<file path="src/rtl/vga_timing_pkg.sv">
// Mode constants and axis geometry helper shared by the VGA timing generator.
package vga_timing_pkg;

   typedef struct packed {
      int total;
      int width;
   } axis_dim_t;

   // 640x480@60
   localparam int VGA640_H_ACTIVE = 640;
   localparam int VGA640_H_FP     = 16;
   localparam int VGA640_H_SYNC   = 96;
   localparam int VGA640_H_BP     = 48;
   localparam int VGA640_V_ACTIVE = 480;
   localparam int VGA640_V_FP     = 10;
   localparam int VGA640_V_SYNC   = 2;
   localparam int VGA640_V_BP     = 33;
   localparam int VGA640_H_POL    = 0;
   localparam int VGA640_V_POL    = 0;

   // 800x600@72
   localparam int SVGA800_H_ACTIVE = 800;
   localparam int SVGA800_H_FP     = 56;
   localparam int SVGA800_H_SYNC   = 120;
   localparam int SVGA800_H_BP     = 64;
   localparam int SVGA800_V_ACTIVE = 600;
   localparam int SVGA800_V_FP     = 37;
   localparam int SVGA800_V_SYNC   = 6;
   localparam int SVGA800_V_BP     = 23;
   localparam int SVGA800_H_POL    = 1;
   localparam int SVGA800_V_POL    = 1;

   function automatic axis_dim_t axis_dims(input int active, input int fp,
                                           input int sync, input int bp);
      axis_dim_t d;
      d.total = active + fp + sync + bp;
      d.width = (d.total > 1) ? $clog2(d.total) : 1;
      return d;
   endfunction

endpackage

</file>
<file path="src/rtl/vga_timing_gen_axis.sv">
// One raster axis: wrapping position counter with registered sync/visible flags
// that always describe the count currently presented.
module vga_axis_counter
   import vga_timing_pkg::*;
#(
   parameter int ACTIVE = VGA640_H_ACTIVE,
   parameter int FP     = VGA640_H_FP,
   parameter int SYNC   = VGA640_H_SYNC,
   parameter int BP     = VGA640_H_BP,
   parameter int POL    = 0,
   localparam axis_dim_t DIM = axis_dims(ACTIVE, FP, SYNC, BP),
   localparam int W = DIM.width
)(
   input  logic         clk,
   input  logic         reset,
   input  logic         step,
   output logic [W-1:0] count,
   output logic         wrap,
   output logic         sync,
   output logic         visible
);

   // One extra bit so the sync end bound cannot overflow when BP is 0.
   localparam logic [W:0] LAST     = (W+1)'(DIM.total - 1);
   localparam logic [W:0] SYNC_BEG = (W+1)'(ACTIVE + FP);
   localparam logic [W:0] SYNC_END = (W+1)'(ACTIVE + FP + SYNC);
   localparam logic [W:0] VIS_END  = (W+1)'(ACTIVE);
   localparam logic       ASSERTED = 1'(POL);

   logic [W-1:0] count_q, count_d;
   logic         sync_q, sync_d;
   logic         visible_q, visible_d;
   logic [W:0]   count_ext;

   always_comb begin
      wrap    = step && ({1'b0, count_q} == LAST);
      count_d = count_q;
      if (step) begin
         count_d = wrap ? '0 : count_q + W'(1);
      end
      // Flags are decoded from the next count so they line up with it.
      count_ext = {1'b0, count_d};
      sync_d    = (count_ext >= SYNC_BEG && count_ext < SYNC_END) ? ASSERTED : ~ASSERTED;
      visible_d = (count_ext < VIS_END);
   end

   always_ff @(posedge clk) begin
      if (reset) begin
         count_q   <= '0;
         sync_q    <= ~ASSERTED;
         visible_q <= 1'b1;
      end else begin
         count_q   <= count_d;
         sync_q    <= sync_d;
         visible_q <= visible_d;
      end
   end

   assign count   = count_q;
   assign sync    = sync_q;
   assign visible = visible_q;

endmodule

</file>
<file path="src/rtl/vga_timing_gen.sv">
// VGA raster timing generator: pixel-rate divider plus horizontal/vertical axis counters.
// Optional line interrupt enabled by defining VGA_TIMING_LINE_IRQ_EN.
module vga_timing_gen
   import vga_timing_pkg::*;
#(
   parameter int CLK_DIV   = 4,
   parameter int H_ACTIVE  = VGA640_H_ACTIVE,
   parameter int H_FP      = VGA640_H_FP,
   parameter int H_SYNC    = VGA640_H_SYNC,
   parameter int H_BP      = VGA640_H_BP,
   parameter int V_ACTIVE  = VGA640_V_ACTIVE,
   parameter int V_FP      = VGA640_V_FP,
   parameter int V_SYNC    = VGA640_V_SYNC,
   parameter int V_BP      = VGA640_V_BP,
   parameter int HSYNC_POL = VGA640_H_POL,
   parameter int VSYNC_POL = VGA640_V_POL,
   localparam axis_dim_t H_DIM = axis_dims(H_ACTIVE, H_FP, H_SYNC, H_BP),
   localparam axis_dim_t V_DIM = axis_dims(V_ACTIVE, V_FP, V_SYNC, V_BP),
   localparam int X_W = H_DIM.width,
   localparam int Y_W = V_DIM.width
)(
   input  logic           clk,
   input  logic           reset,
   input  logic           enable,
`ifdef VGA_TIMING_LINE_IRQ_EN
   input  logic [Y_W-1:0] irq_line,
   output logic           line_irq,
`endif
   output logic [X_W-1:0] pixel_x,
   output logic [Y_W-1:0] pixel_y,
   output logic           pix_tick,
   output logic           hsync,
   output logic           vsync,
   output logic           active,
   output logic           line_end,
   output logic           frame_end
);

   logic h_visible, v_visible;

   generate
      if (CLK_DIV > 1) begin : g_sub
         localparam int S_W = $clog2(CLK_DIV);
         localparam logic [S_W-1:0] SUB_LAST = S_W'(CLK_DIV - 1);
         logic [S_W-1:0] sub_q, sub_d;

         always_comb begin
            sub_d = sub_q;
            if (enable) begin
               sub_d = (sub_q == SUB_LAST) ? '0 : sub_q + S_W'(1);
            end
         end

         always_ff @(posedge clk) begin
            if (reset) begin
               sub_q <= '0;
            end else begin
               sub_q <= sub_d;
            end
         end

         assign pix_tick = enable && (sub_q == SUB_LAST);
      end else begin : g_nosub
         assign pix_tick = enable;
      end
   endgenerate

   vga_axis_counter #(
      .ACTIVE (H_ACTIVE), .FP(H_FP), .SYNC(H_SYNC), .BP(H_BP), .POL(HSYNC_POL)
   ) u_h (
      .clk     (clk),
      .reset   (reset),
      .step    (pix_tick),
      .count   (pixel_x),
      .wrap    (line_end),
      .sync    (hsync),
      .visible (h_visible)
   );

   // The vertical axis advances once per completed line.
   vga_axis_counter #(
      .ACTIVE (V_ACTIVE), .FP(V_FP), .SYNC(V_SYNC), .BP(V_BP), .POL(VSYNC_POL)
   ) u_v (
      .clk     (clk),
      .reset   (reset),
      .step    (line_end),
      .count   (pixel_y),
      .wrap    (frame_end),
      .sync    (vsync),
      .visible (v_visible)
   );

   assign active = h_visible && v_visible;

`ifdef VGA_TIMING_LINE_IRQ_EN
   logic           line_irq_q, line_irq_d;
   logic [Y_W-1:0] y_next;

   // Compare against the line the counters are about to enter.
   always_comb begin
      y_next     = frame_end ? '0 : pixel_y + Y_W'(1);
      line_irq_d = line_end && (y_next == irq_line);
   end

   always_ff @(posedge clk) begin
      if (reset) begin
         line_irq_q <= 1'b0;
      end else begin
         line_irq_q <= line_irq_d;
      end
   end

   assign line_irq = line_irq_q;
`endif

endmodule

</file>
<file path="config.mk">
export PLATFORM = asap7
export DESIGN_NAME = vga_timing_gen
export DESIGN_NICKNAME = d
export VERILOG_FILES = /design/src/rtl/vga_timing_pkg.sv /design/src/rtl/vga_timing_gen_axis.sv /design/src/rtl/vga_timing_gen.sv
export SDC_FILE = /design/constraint.sdc
export NUM_CORES = 1
export LEC_CHECK = 0
export BUFFER_PORTS_ARGS = -buffer_cell BUFx2_ASAP7_75t_R
export CORE_MARGIN = 1.5
export CORE_UTILIZATION = 30
export CORNER = WC
export CTS_BUF_LIST = BUFx16f_ASAP7_75t_R
export CTS_CLUSTER_DIAMETER = 20
export CTS_CLUSTER_SIZE = 12
export DETAILED_ROUTE_END_ITERATION = 10
export HOLD_SLACK_MARGIN = 12.0
export PLACE_DENSITY = 0.54
export SETUP_SLACK_MARGIN = 40.0
export SYNTH_ARGS = -nofsm -noshare
export SYNTH_HDL_FRONTEND = slang
export SYNTH_HIERARCHICAL = 1
export SYNTH_MINIMUM_KEEP_SIZE = 0
export SYNTH_SLANG_ARGS = --single-unit
export TNS_END_PERCENT = 30
</file>
<file path="constraint.sdc">
# times in ps, capacitances in fF
create_clock -name clk -period 560 [get_ports clk]
set_clock_uncertainty 5 [all_clocks]
set_input_delay 112 -clock clk [delete_from_list [all_inputs] [get_ports clk]]
set_output_delay 112 -clock clk [all_outputs]
set_load 0.5 [all_outputs]
</file>
# Word-level counts from Yosys, hierarchy flattened
# Cells that the tools add are included.
dict set report totals {
  register_bits 26
  inputBits 3
  output_inout_bits 26
  word_cells 32
}
dict set report op_classes {
  add_sub_neg 3
  order_cmp 6
  eq_ne 3
  n_mux 7
  n_reduce_logical 6
}
# cell count
set ops {}
lappend ops {{two-way mux 10 bit} 4}
lappend ops {{adder 10 x 1 -> 10 bit (second input constant)} 2}
lappend ops {{== test 10 bit (second input constant)} 2}
lappend ops {{< comparator 10 bit (second input constant)} 2}
lappend ops {{< comparator 10 x 9 -> 1 bit (second input constant)} 2}
lappend ops {{>= comparator 10 bit (second input constant)} 1}
lappend ops {{>= comparator 10 x 9 -> 1 bit (second input constant)} 1}
lappend ops {{logical AND 1 bit} 6}
lappend ops {{adder 2 x 1 -> 2 bit (second input constant)} 1}
lappend ops {{== test 2 bit (second input constant)} 1}
lappend ops {{two-way mux 1 bit} 2}
lappend ops {{two-way mux 2 bit} 1}

# Longest topological paths before layout
# Gate-level depths: netlist of the first run.
dict set report depth {
  ltp_word 9
  mapped_depth 10
  mapped_depth_nobuf 9
}

# Hierarchy
# Netlist of the first run, hierarchy kept.
# module instances cells_per_inst area_per_inst_um2 seq_area_each_um2
set modules_own_cells {}
lappend modules_own_cells {{vga_axis_counter at u_v} 1 78 9.200 3.499}
lappend modules_own_cells {{vga_axis_counter at u_h} 1 69 8.748 3.499}
lappend modules_own_cells {vga_timing_gen 1 11 1.677 0.583}

# Worst setup path after synthesis of the first run
# Ideal clock, no wire load.
dict set report synth_path {
  path_kind {input to register}
  start {input enable}
  end {register u_v.sync_q, in the netlist u_v/sync}
  setup_ps 10.9
  arrival_time_ps 558.2
  required_time_ps 544.1
  path_slack_ps -14.1
  cell_stages 9
  n_path_buf 1
  cell_sequence {AND3x1 BUFx6f AND4x1 AND2x2 INVx1 OR5x1 OA21x2 OR4x1 OR4x1}
}
dict set report synth_via {
  elab_chain_len 8
  elab_cells_between_ends 9
  cone_classes {2 x order compare; 3 x mux; 4 x reduce/logical}
}
# element line
set synth_lines {}
lappend synth_lines {{start: declaration} vga_timing_gen.sv:24} ;# input logic enable,
lappend synth_lines {{logical AND 1 bit *} vga_timing_gen.sv:62} ;# assign pix_tick = enable && (sub_q == SUB_LAST);
lappend synth_lines {{net pix_tick} vga_timing_gen.sv:31} ;# output logic pix_tick,
lappend synth_lines {{logical AND 1 bit *} vga_timing_gen_axis.sv:36} ;# wrap = step && ({1'b0, count_q} == LAST);
lappend synth_lines {{net line_end} vga_timing_gen.sv:35} ;# output logic line_end,
lappend synth_lines {{logical AND 1 bit} vga_timing_gen_axis.sv:36}
lappend synth_lines {{two-way mux 10 bit} vga_timing_gen_axis.sv:39} ;# count_d = wrap ? '0 : count_q + W'(1);
lappend synth_lines {{two-way mux 10 bit *} vga_timing_gen_axis.sv:38} ;# if (step) begin
lappend synth_lines {{>= comparator 10 x 9 -> 1 bit / < comparator 10 x 9 -> 1 bit (equally long branches)} vga_timing_gen_axis.sv:43} ;# sync_d = (count_ext >= SYNC_BEG && count_ext < SYNC_END) ? ASSERTED : ~ASSERTED;
lappend synth_lines {{logical AND 1 bit *} vga_timing_gen_axis.sv:43}
lappend synth_lines {{two-way mux 1 bit *} vga_timing_gen_axis.sv:43}
lappend synth_lines {{end signal: assignment} vga_timing_gen_axis.sv:50} ;# sync_q <= ~ASSERTED;
lappend synth_lines {{end signal: assignment} vga_timing_gen_axis.sv:54} ;# sync_q <= sync_d;
lappend synth_lines {{end: declaration} vga_timing_gen_axis.sv:31} ;# logic sync_q, sync_d;
# The timed path passes the listed nets; every way through them passes the cells marked *.
# A chain may end at the register's enable or synchronous reset.

# Worst setup path after layout of the first run
dict set report layout_path {
  start {register g_sub.sub_q[0]}
  end {output frame_end}
}
dict set report layout_via {
  elab_chain_len 4
}
# element line
set layout_lines {}
lappend layout_lines {{start: declaration} vga_timing_gen.sv:45} ;# logic [S_W-1:0] sub_q, sub_d;
lappend layout_lines {{start signal: assignment} vga_timing_gen.sv:58} ;# sub_q <= sub_d;
lappend layout_lines {{== test 2 bit} vga_timing_gen.sv:62}
lappend layout_lines {{logical AND 1 bit} vga_timing_gen.sv:62}
lappend layout_lines {{logical AND 1 bit (2 in a row)} vga_timing_gen_axis.sv:36}
lappend layout_lines {{end: declaration} vga_timing_gen.sv:36} ;# output logic frame_end
# No other way between the ends.

==> impl_metrics.json, run 1 <==
{
  "grt_pass1_wl_um": 605,
  "clkSinkCount": 26,
  "grt_util_m2": 0.0795,
  "num_io_pins": 29,
  "numCtsBuffers": 3,
  "hold_viol_final": 0,
  "synthToLayoutAreaGrowth_pct": 27.8,
  "cpPeakStageDelay_ps": 84,
  "synth.net_count": 161,
  "cp.buffers_inverters": 2,
  "drt_iter0_markers": 5,
  "path_cells": "INVx2 -> AND3x1 -> AND4x1 -> AND2x4 -> AND2x4 -> AND5x2 -> BUFx3",
  "antenna_cells": 0,
  "end_kind": "output port",
  "grt_start_max_net_pins": 15,
  "worst_ir_drop_vdd_uv": 1310,
  "grt.busiest_layer": "M2",
  "arrival_ps": 394,
  "viasPerCell": 5.55,
  "gp_congestion": 0.519,
  "yosysSeqAreaShare": 0.386,
  "seq_area_um2": 7.58,
  "cp.required_ps": 443,
  "grt_overflow_total": 0,
  "worstMarginPinSlew_ps": 111,
  "status": "finished clean",
  "nets": 201,
  "p_leak_nw": 355,
  "p_per_area_nw_per_um2": 3700,
  "crit_path_start_kind": "flip-flop",
  "yosys.cell_types.count": 28,
  "drc": 0,
  "drive_gt1_frac": 0.401,
  "crit_fanout": 4,
  "postSynthAreaPerCell_um2": 0.124,
  "cap_violations": 0,
  "dieWidth_um": 11.1,
  "place_ws_ps": 5.87,
  "grtUsagem4": 0.0229,
  "coreArea_um2": 63.0,
  "die_y_um": 11.1,
  "routed_wl_um": 375,
  "syn_inst": 158,
  "dp_hpwl_um": 297,
  "clk_pin_slew_ps": 17,
  "clockBufferDepth": 2,
  "drt_pass1_iterations": 2,
  "maxSlewHeadroom": 0.652,
  "hp-class": "flip-flop to flip-flop",
  "grt_use_m3": 0.0756,
  "clkLatencyLatePin_ps": 52,
  "fin_setup_tns_ps": 0,
  "grt_usage": 0.0381,
  "multi_input_area_um2": 10.3,
  "vias": 1415,
  "rsz0062_at_grt": "yes",
  "ant_nets": 0,
  "portBuffers": 28,
  "ctsHoldBuffers": 0,
  "clock-root-buffer": "BUFx16f",
  "crit_slowest_cell": "DFFHQNx1",
  "period_share": 0.912,
  "start_util": 0.312,
  "ys_warn_count": 34,
  "fmax_mhz": 1960,
  "post-route-min-period_ps": 511,
  "critPathKind": "flip-flop to output port",
  "cpLargestDelayFamily": "simple AND/OR/NAND/NOR gates",
  "synth_area_um2": 19.6,
  "cts_tree": "built",
  "die_area_um2": 123,
  "synth_seq_cells": 26,
  "setup_violations": 0,
  "grt_pass1_vias": 1307,
  "cts.htree.levels": 1,
  "fillers": 339,
  "routedWlPerCell_um": 1.47,
  "drv_slew": 0,
  "crit_top_cell": "AND2x4",
  "num_rows": 29,
  "timing.final.ws_setup_ps": 49.2
}
-- registers in the layout (all words and copies together), names as in the netlist --
register     flops
g_sub.sub_q      2
u_v/sync         1
u_h/visible      1
u_h/count       10
u_v/count       10
u_v/visible      1
u_h/sync         1
-- placed cells by master, fill, tap and decap left out, types with 4 or more instances in the layout --
| master | instances |
|---|---|
| OR3x1 | 6 |
| NAND2x1 | 10 |
| AO21x1 | 6 |
| XNOR2x2 | 4 |
| AND2x2 | 7 |
| OR4x1 | 7 |
| OR2x2 | 4 |
| DFFHQNx1 | 26 |
| INVx2 | 7 |
| BUFx2 | 39 |
| NOR2x1 | 12 |
| OA21x2 | 5 |
| AND3x1 | 9 |
| INVx1 | 26 |
-- layout make-up --
| type | instances | share of cell area |
|---|---|---|
| repair buffers | 40 | 0.117 |
| inverters | 33 | 0.0622 |
| flip-flops and latches | 26 | 0.302 |
| multi-input cells | 94 | 0.410 |
| clock inverters | 1 | 0.00233 |
| clock buffers | 3 | 0.0384 |
| well taps | 58 | 0.0674 |
-- synth_stat cells --
cell type,number,area share
XNOR2x2,4,0.033
AO21x1,6,0.027
NAND2x1,10,0.045
AND4x1,3,0.016
NOR3x2,1,0.015
XNOR2x1,1,0.0089
BUFx2,3,0.011
AND3x1,9,0.040
AOI211x1,1,0.0089
INVx1,27,0.060
DFFHQNx1,26,0.39
INVx2,6,0.018
OA21x2,5,0.026
AND2x2,9,0.040
OR3x1,6,0.027
BUFx6f,2,0.015
NOR3x1,2,0.016
OAI22x1,1,0.0074
OR4x1,7,0.036
OR5x1,3,0.018
AOI21x1,1,0.0059
XOR2x2,1,0.0082
AO221x1,1,0.0074
NOR2x1,12,0.053
AND5x1,4,0.024
AO211x2,2,0.024
OA211x2,1,0.0059
OR2x2,4,0.018
-- tightest hold or removal path, delay by kind of cell, from the launching register on --
family | cells | cell delay (ps)
and+or+nand+nor | 1 | 21
AOI/OAI and AO/OA | 1 | 18
DFF | 1 | 74
buffers and inverters | 1 | 14
-- kinds of logic after synthesis --
| group | synth area share |
|---|---|
| and+or+nand+nor | 0.348 |
| xor gates and xnor gates | 0.0498 |
| AOI/OAI and AO/OA | 0.112 |
| DFF | 0.386 |
| buffers and inverters | 0.104 |
-- final timing paths --
| kind | cells past startpoint | slack [ps] | from | end |
|---|---|---|---|---|
| setup reg to reg | 9 | 53 | g_sub.sub_q[0] | u_v/sync |
| hold reg to reg | 3 | 105 | g_sub.sub_q[1] | g_sub.sub_q[1] |
| setup / recovery | 7 | 49 | g_sub.sub_q[0] | frame_end |
| hold / removal | 3 | 105 | g_sub.sub_q[1] | g_sub.sub_q[1] |
-- routing by layer --
layer  wire length [um]  share of wire  vias to the layer above
M1                    -              -                      595
M2                  152           0.41                      737
M3                  178           0.47                       66
M4                   35          0.093                       17
M5                    9          0.024                        0
M6                    0              0                        0
M7                    0              0                        -
-- metrics by stage --
stage	utilization	cell area, um2	power, mW	cells	hold WS, ps
final	0.398	25.1	0.0929	255	105
after global routing	0.398	25.1	0.0950	255	108
after CTS	0.397	25.0	0.0935	254	105
after detailed placement	0.371	23.4	0.0488	245	105
after global placement	0.371	23.4	0.0488	245	105
after floorplan	-	19.7	0.0480	158	99.8
-- where the power goes --
group          total, mW  switching, mW  internal (mW)
Combinational    0.00364        0.00192        0.00145
Clock             0.0449         0.0154         0.0294
Sequential        0.0444       0.000200         0.0441
-- what timing repair did --
action,CTS,global route
gates cloned,0,0
setup buffers,5,1
endpoints found under the hold margin,0,0
pin swaps,1,1
resized for setup,3,0
setup endpoints to repair,2,2
Note: power is estimated with default switching activity, not from simulation.
==> inputs of run 2 (changes only) <==
--- a/config.mk
+++ b/config.mk
@@ -18,7 +18,5 @@
 export SETUP_SLACK_MARGIN = 40.0
 export SYNTH_ARGS = -nofsm -noshare
 export SYNTH_HDL_FRONTEND = slang
-export SYNTH_HIERARCHICAL = 1
-export SYNTH_MINIMUM_KEEP_SIZE = 0
 export SYNTH_SLANG_ARGS = --single-unit
 export TNS_END_PERCENT = 30
==> run 2 against run 1 <==
Sequential cell count stayed put. Setup slack better by 5.8 ps. Critical path depth is 2 lower. Clock power hardly changed. Sequential power hardly changed. Count of clock-buffer cells in the layout stayed put. Cell count is 3.1% lower. Synthesized cell count is 0.63% lower. Core utilization is 1.2 points lower. Die area is 0.76% lower. Critical endpoint unchanged. Largest cell class unchanged. Highest routed layer unchanged.
==> impl_metrics.json, run 2 <==
{
  "cts.htree.levels": 1,
  "grt_usage": 0.0388,
  "grt_start_max_net_pins": 15,
  "cp.required_ps": 443,
  "drive_gt1_frac": 0.376,
  "num_rows": 29,
  "synth_area_leaders": "DFFHQNx1 (39%), XNOR2x2 (7.4%), INVx1 (6.8%)",
  "cpPeakStageDelay_ps": 96,
  "hold_viol_final": 0,
  "crit_fanout": 6,
  "routedWlPerCell_um": 1.55,
  "gp_congestion": 0.497,
  "async_reset_ff_frac": 0,
  "clk_pin_slew_ps": 17,
  "final_util": 0.386,
  "crit_slowest_cell": "DFFHQNx1",
  "grt_pass1_vias": 1315,
  "place_ws_ps": 61.3,
  "fin_setup_tns_ps": 0,
  "crit_path_start_kind": "flip-flop",
  "status": "finished clean",
  "synth_seq_cells": 26,
  "synth_top_area_frac": 0.390,
  "dieWidth_um": 11.0,
  "yosysMostFrequentCell": "INVx1",
  "postSynthAreaPerCell_um2": 0.124,
  "yosysTopAreaCell": "DFFHQNx1",
  "setup_violations": 0,
  "dp_hpwl_um": 303,
  "drt_pass1_iterations": 2,
  "reg2reg_slack_ps": 66,
  "num_io_pins": 29,
  "cp.buffers_inverters": 1,
  "ys_top_cells_by_count": "INVx1 (30), DFFHQNx1 (26), OR3x1 (11)",
  "drc": 0,
  "hp-class": "input port to flip-flop",
  "nets": 193,
  "syn_inst": 157,
  "cap_violations": 0,
  "post-route-min-period_ps": 505,
  "grt_pass1_wl_um": 621,
  "clkLatencyLatePin_ps": 52,
  "numCtsBuffers": 3,
  "p_leak_nw": 332,
  "ant_nets": 0,
  "end_kind": "output port",
  "cts_tree": "built",
  "p_total_uw": 92.3,
  "path_cells": "OR2x2 -> OR5x1 -> NOR2x2 -> AND2x2 -> BUFx2",
  "synth.net_count": 160,
  "clkSinkCount": 26,
  "yosys.cell_types.count": 23,
  "worst_ir_drop_vdd_uv": 1600,
  "ys.flop_type": "DFFHQNx1",
  "final_cell_mix": "BUFx2 (35), INVx1 (30), DFFHQNx1 (26)",
  "routed_wl_um": 383,
  "grt_overflow_total": 0,
  "synthToLayoutAreaGrowth_pct": 24.4,
  "synth_area_um2": 19.4,
  "clockBufferDepth": 2,
  "mostFrequentLayoutCell": "BUFx2",
  "drv_slew": 0,
  "rsz0062_at_grt": "no",
  "clock-root-buffer": "BUFx16f",
  "die_y_um": 11.0,
  "worstMarginPinSlew_ps": 152,
  "arrival_ps": 388,
  "vias": 1438,
  "coreArea_um2": 62.6,
  "critPathKind": "flip-flop to output port",
  "die_area_um2": 122,
  "yosysSeqAreaShare": 0.390,
  "period_share": 0.902,
  "portBuffers": 28,
  "viasPerCell": 5.82,
  "antenna_cells": 0,
  "cpLargestDelayFamily": "simple AND/OR/NAND/NOR gates",
  "ys_warn_count": 1,
  "start_util": 0.310,
  "drt_iter0_markers": 16,
  "fmax_mhz": 1980,
  "maxSlewHeadroom": 0.525,
  "p_per_area_nw_per_um2": 3820,
  "timing.final.ws_setup_ps": 55.0
}
run 2: cell types whose count changed after synthesis, sizes merged, moves of 2 or more:
cell	previous run	this run
NAND2	10	5
BUF	5	7
OA21	5	1
AND4	3	5
NOR2	12	7
AND5	4	2
OA31	0	2
OR3	6	11
XNOR2	5	9
AO211	2	0
OAI21	0	4
OR2	4	8
INV	33	30
run 2: metal layers:
layer  part of all wire  wire (um)  track usage
M6                    0          0            0
M5                0.044         17       0.0179
M3                 0.45        174       0.0714
M4                0.065         25       0.0140
M7                    0          0            0
M2                 0.43        166       0.0865
run 2: repair_timing:
item,CTS,global route
endpoints found under the setup margin,1,1
setup buffers,0,3
hold buffers,0,0
pin swaps,0,1
gates resized for setup,1,0
run 2: power by group:
group / switching, mW / internal (mW)
logic: 0.00138 / 0.00107
registers: 0.000394 / 0.0441
clock network: 0.0156 / 0.0294
run 2: layout make-up:
| cell class | count | area, um2 |
|---|---|---|
| clock buffers | 3 | 0.962 |
| clock inverters | 1 | 0.0583 |
| fillers | 331 | 38.4 |
| inverters | 30 | 1.31 |
| multi-input cells | 94 | 10.0 |
| flip-flops and latches | 26 | 7.58 |
| well taps | 58 | 1.69 |
| repair buffers | 35 | 2.55 |
run 2: final timing paths:
path                     start           end  depth (start not counted)
setup / recovery  u_h.count[4]     frame_end                          5
hold / removal           reset  u_h.count[9]                          2
setup reg to reg  u_h.count[2]      u_h.sync                          5
hold reg to reg   u_h.count[0]  u_h.count[0]                          2
run 2: kinds of logic after synthesis:
group | Yosys count | synth area share
XOR/XNOR | 9 | 0.0743
flip-flops | 26 | 0.390
AND/OR/NAND/NOR | 68 | 0.332
buffers and inverters | 37 | 0.0976
AO/OA/AOI/OAI | 17 | 0.106
run 2: per-stage QoR:
| stage | area (um2) | instances | hold slack (ps) |
|---|---|---|---|
| finish | 24.2 | 247 | 90.2 |
| global route | 24.2 | 247 | 91.6 |
| CTS | 23.9 | 244 | 90.4 |
| detailed placement | 22.9 | 240 | 107 |
| global placement | 22.9 | 240 | 108 |
| floorplan | 19.4 | 157 | 102 |
==> inputs of run 3 (changes only) <==
--- a/config.mk
+++ b/config.mk
@@ -7,16 +7,18 @@
 export LEC_CHECK = 0
 export BUFFER_PORTS_ARGS = -buffer_cell BUFx2_ASAP7_75t_R
 export CORE_MARGIN = 1.5
-export CORE_UTILIZATION = 30
+export CORE_UTILIZATION = 50
 export CORNER = WC
 export CTS_BUF_LIST = BUFx16f_ASAP7_75t_R
 export CTS_CLUSTER_DIAMETER = 20
 export CTS_CLUSTER_SIZE = 12
 export DETAILED_ROUTE_END_ITERATION = 10
 export HOLD_SLACK_MARGIN = 12.0
-export PLACE_DENSITY = 0.54
+export PLACE_DENSITY = 0.79
 export SETUP_SLACK_MARGIN = 40.0
 export SYNTH_ARGS = -nofsm -noshare
 export SYNTH_HDL_FRONTEND = slang
+export SYNTH_HIERARCHICAL = 1
+export SYNTH_MINIMUM_KEEP_SIZE = 0
 export SYNTH_SLANG_ARGS = --single-unit
 export TNS_END_PERCENT = 30
==> run 3 against run 2 <==
First-iteration DRC count grew 110%. Core utilization grew 28 points. Routed wire length shrank 2.1%. Fmax shrank 0.61%. Global-route usage grew 1.6 points. Count of clock-buffer cells in the layout is the same. Critical endpoint unchanged. Highest routed layer unchanged.
==> impl_metrics.json, run 3 (synthesized netlist as in run 1, its figures left out) <==
{
  "cpLargestDelayFamily": "simple AND/OR/NAND/NOR gates",
  "drc": 0,
  "routedWlPerCell_um": 1.56,
  "vias": 1469,
  "num_io_pins": 29,
  "grt_start_max_net_pins": 14,
  "fmax_mhz": 1970,
  "grt_usage": 0.0545,
  "drt_pass1_iterations": 2,
  "post-route-min-period_ps": 508,
  "grt_pass1_wl_um": 625,
  "die_y_um": 9.26,
  "portBuffers": 28,
  "antenna_cells": 0,
  "critPathKind": "flip-flop to output port",
  "end_kind": "output port",
  "arrival_ps": 391,
  "timing.rr.start": "g_sub.sub_q[0]",
  "p_leak_nw": 353,
  "cpPeakStageDelay_ps": 84,
  "min_from": "g_sub.sub_q[1]",
  "cp.buffers_inverters": 2,
  "final_cell_mix": "BUFx2 (39), DFFHQNx1 (26), INVx1 (26)",
  "drive_gt1_frac": 0.398,
  "cts.htree.levels": 1,
  "crit_fanout": 3,
  "dieWidth_um": 9.26,
  "nets": 201,
  "crit_slowest_cell": "DFFHQNx1",
  "viasPerCell": 6.12,
  "numCtsBuffers": 3,
  "holdWs_ps": 104,
  "grt_pass1_vias": 1411,
  "die_area_um2": 85.8,
  "status": "finished clean",
  "crit_path_start_kind": "flip-flop",
  "synthToLayoutAreaGrowth_pct": 25.4,
  "drv_slew": 0,
  "num_rows": 22,
  "cts_tree": "built",
  "placed_cell_area_um2": 22.9,
  "drt_iter0_markers": 33,
  "start_util": 0.532,
  "grt_overflow_total": 0,
  "dp_hpwl_um": 291,
  "maxSlewHeadroom": 0.664,
  "clock-root-buffer": "BUFx16f",
  "ant_nets": 0,
  "hp-class": "flip-flop to flip-flop",
  "cp.required_ps": 443,
  "final_util": 0.667,
  "coreArea_um2": 36.9,
  "period_share": 0.907,
  "worst_ir_drop_vdd_uv": 1810,
  "p_per_area_nw_per_um2": 3740,
  "ctsHoldBuffers": 0,
  "clkSinkCount": 26,
  "fin_setup_tns_ps": 0,
  "setup_violations": 0,
  "routed_wl_um": 375,
  "gp_congestion": 0.496,
  "clkLatencyLatePin_ps": 51,
  "rsz0062_at_grt": "yes",
  "path_cells": "INVx2 -> AND3x1 -> AND4x1 -> AND2x4 -> AND2x4 -> AND5x2 -> BUFx3",
  "critPathLaunch": "g_sub.sub_q[0]",
  "clockBufferDepth": 2,
  "clk_pin_slew_ps": 16,
  "hold_viol_final": 0,
  "worstMarginPinSlew_ps": 108,
  "crit_top_cell": "AND2x4",
  "cap_violations": 0,
  "design_area_um2": 24.6,
  "mostFrequentLayoutCell": "BUFx2"
}
## run 3: stage by stage
step                      instances  setup slack, ps  power (mW)
after global placement          230             13.4      0.0489
after global routing            240             36.9      0.0935
after detailed placement        230             7.79      0.0489
final                           240             51.9      0.0920
after floorplan                 158             15.6      0.0480
after CTS                       238             42.3      0.0921
## run 3: final timing paths
check,endpoint,slack (ps),depth (start not counted)
max,frame_end,52,7
min reg2reg,g_sub.sub_q[1],104,3
max reg2reg,u_v/sync,53,9
min,g_sub.sub_q[1],104,3
## run 3: layout make-up
cell class              instances  area, um2
clock buffers                   3      0.962
well taps                      44       1.28
flip-flops and latches         26       7.58
fillers                       215       12.3
repair buffers                 40       2.93
multi-input cells              94       10.3
inverters                      33       1.56
## run 3: worst reg2reg max path: stages, from the launching register on
cell and delay, ps:
DFFHQNx1 84, INVx2 18, AND3x1 42, AND4x1 53
AND2x4 38, INVx3 15, OR5x1 85, OA21x2 51
OR4x1 53, OR4x1 58
## run 3: metal layers
metal,up-vias,track usage,part of all wire,wire length (um)
M4,22,0.0178,0.080,30
M7,-,0,0,0
M2,778,0.110,0.37,137
M6,0,0,0,0
M3,76,0.118,0.52,194
M5,0,0.0160,0.032,12
M1,593,-,-,-
## run 3: power by group
group,switching (mW),internal (mW)
registers,0.000198,0.0441
logic,0.00201,0.00165
clock network,0.0146,0.0290
## run 3: what timing repair did
item / in CTS / in global routing
cloned: 0 / 0
gates resized for setup: 3 / 0
pin swaps: 1 / 2
setup buffers: 5 / 2
setup endpoints to repair: 2 / 2
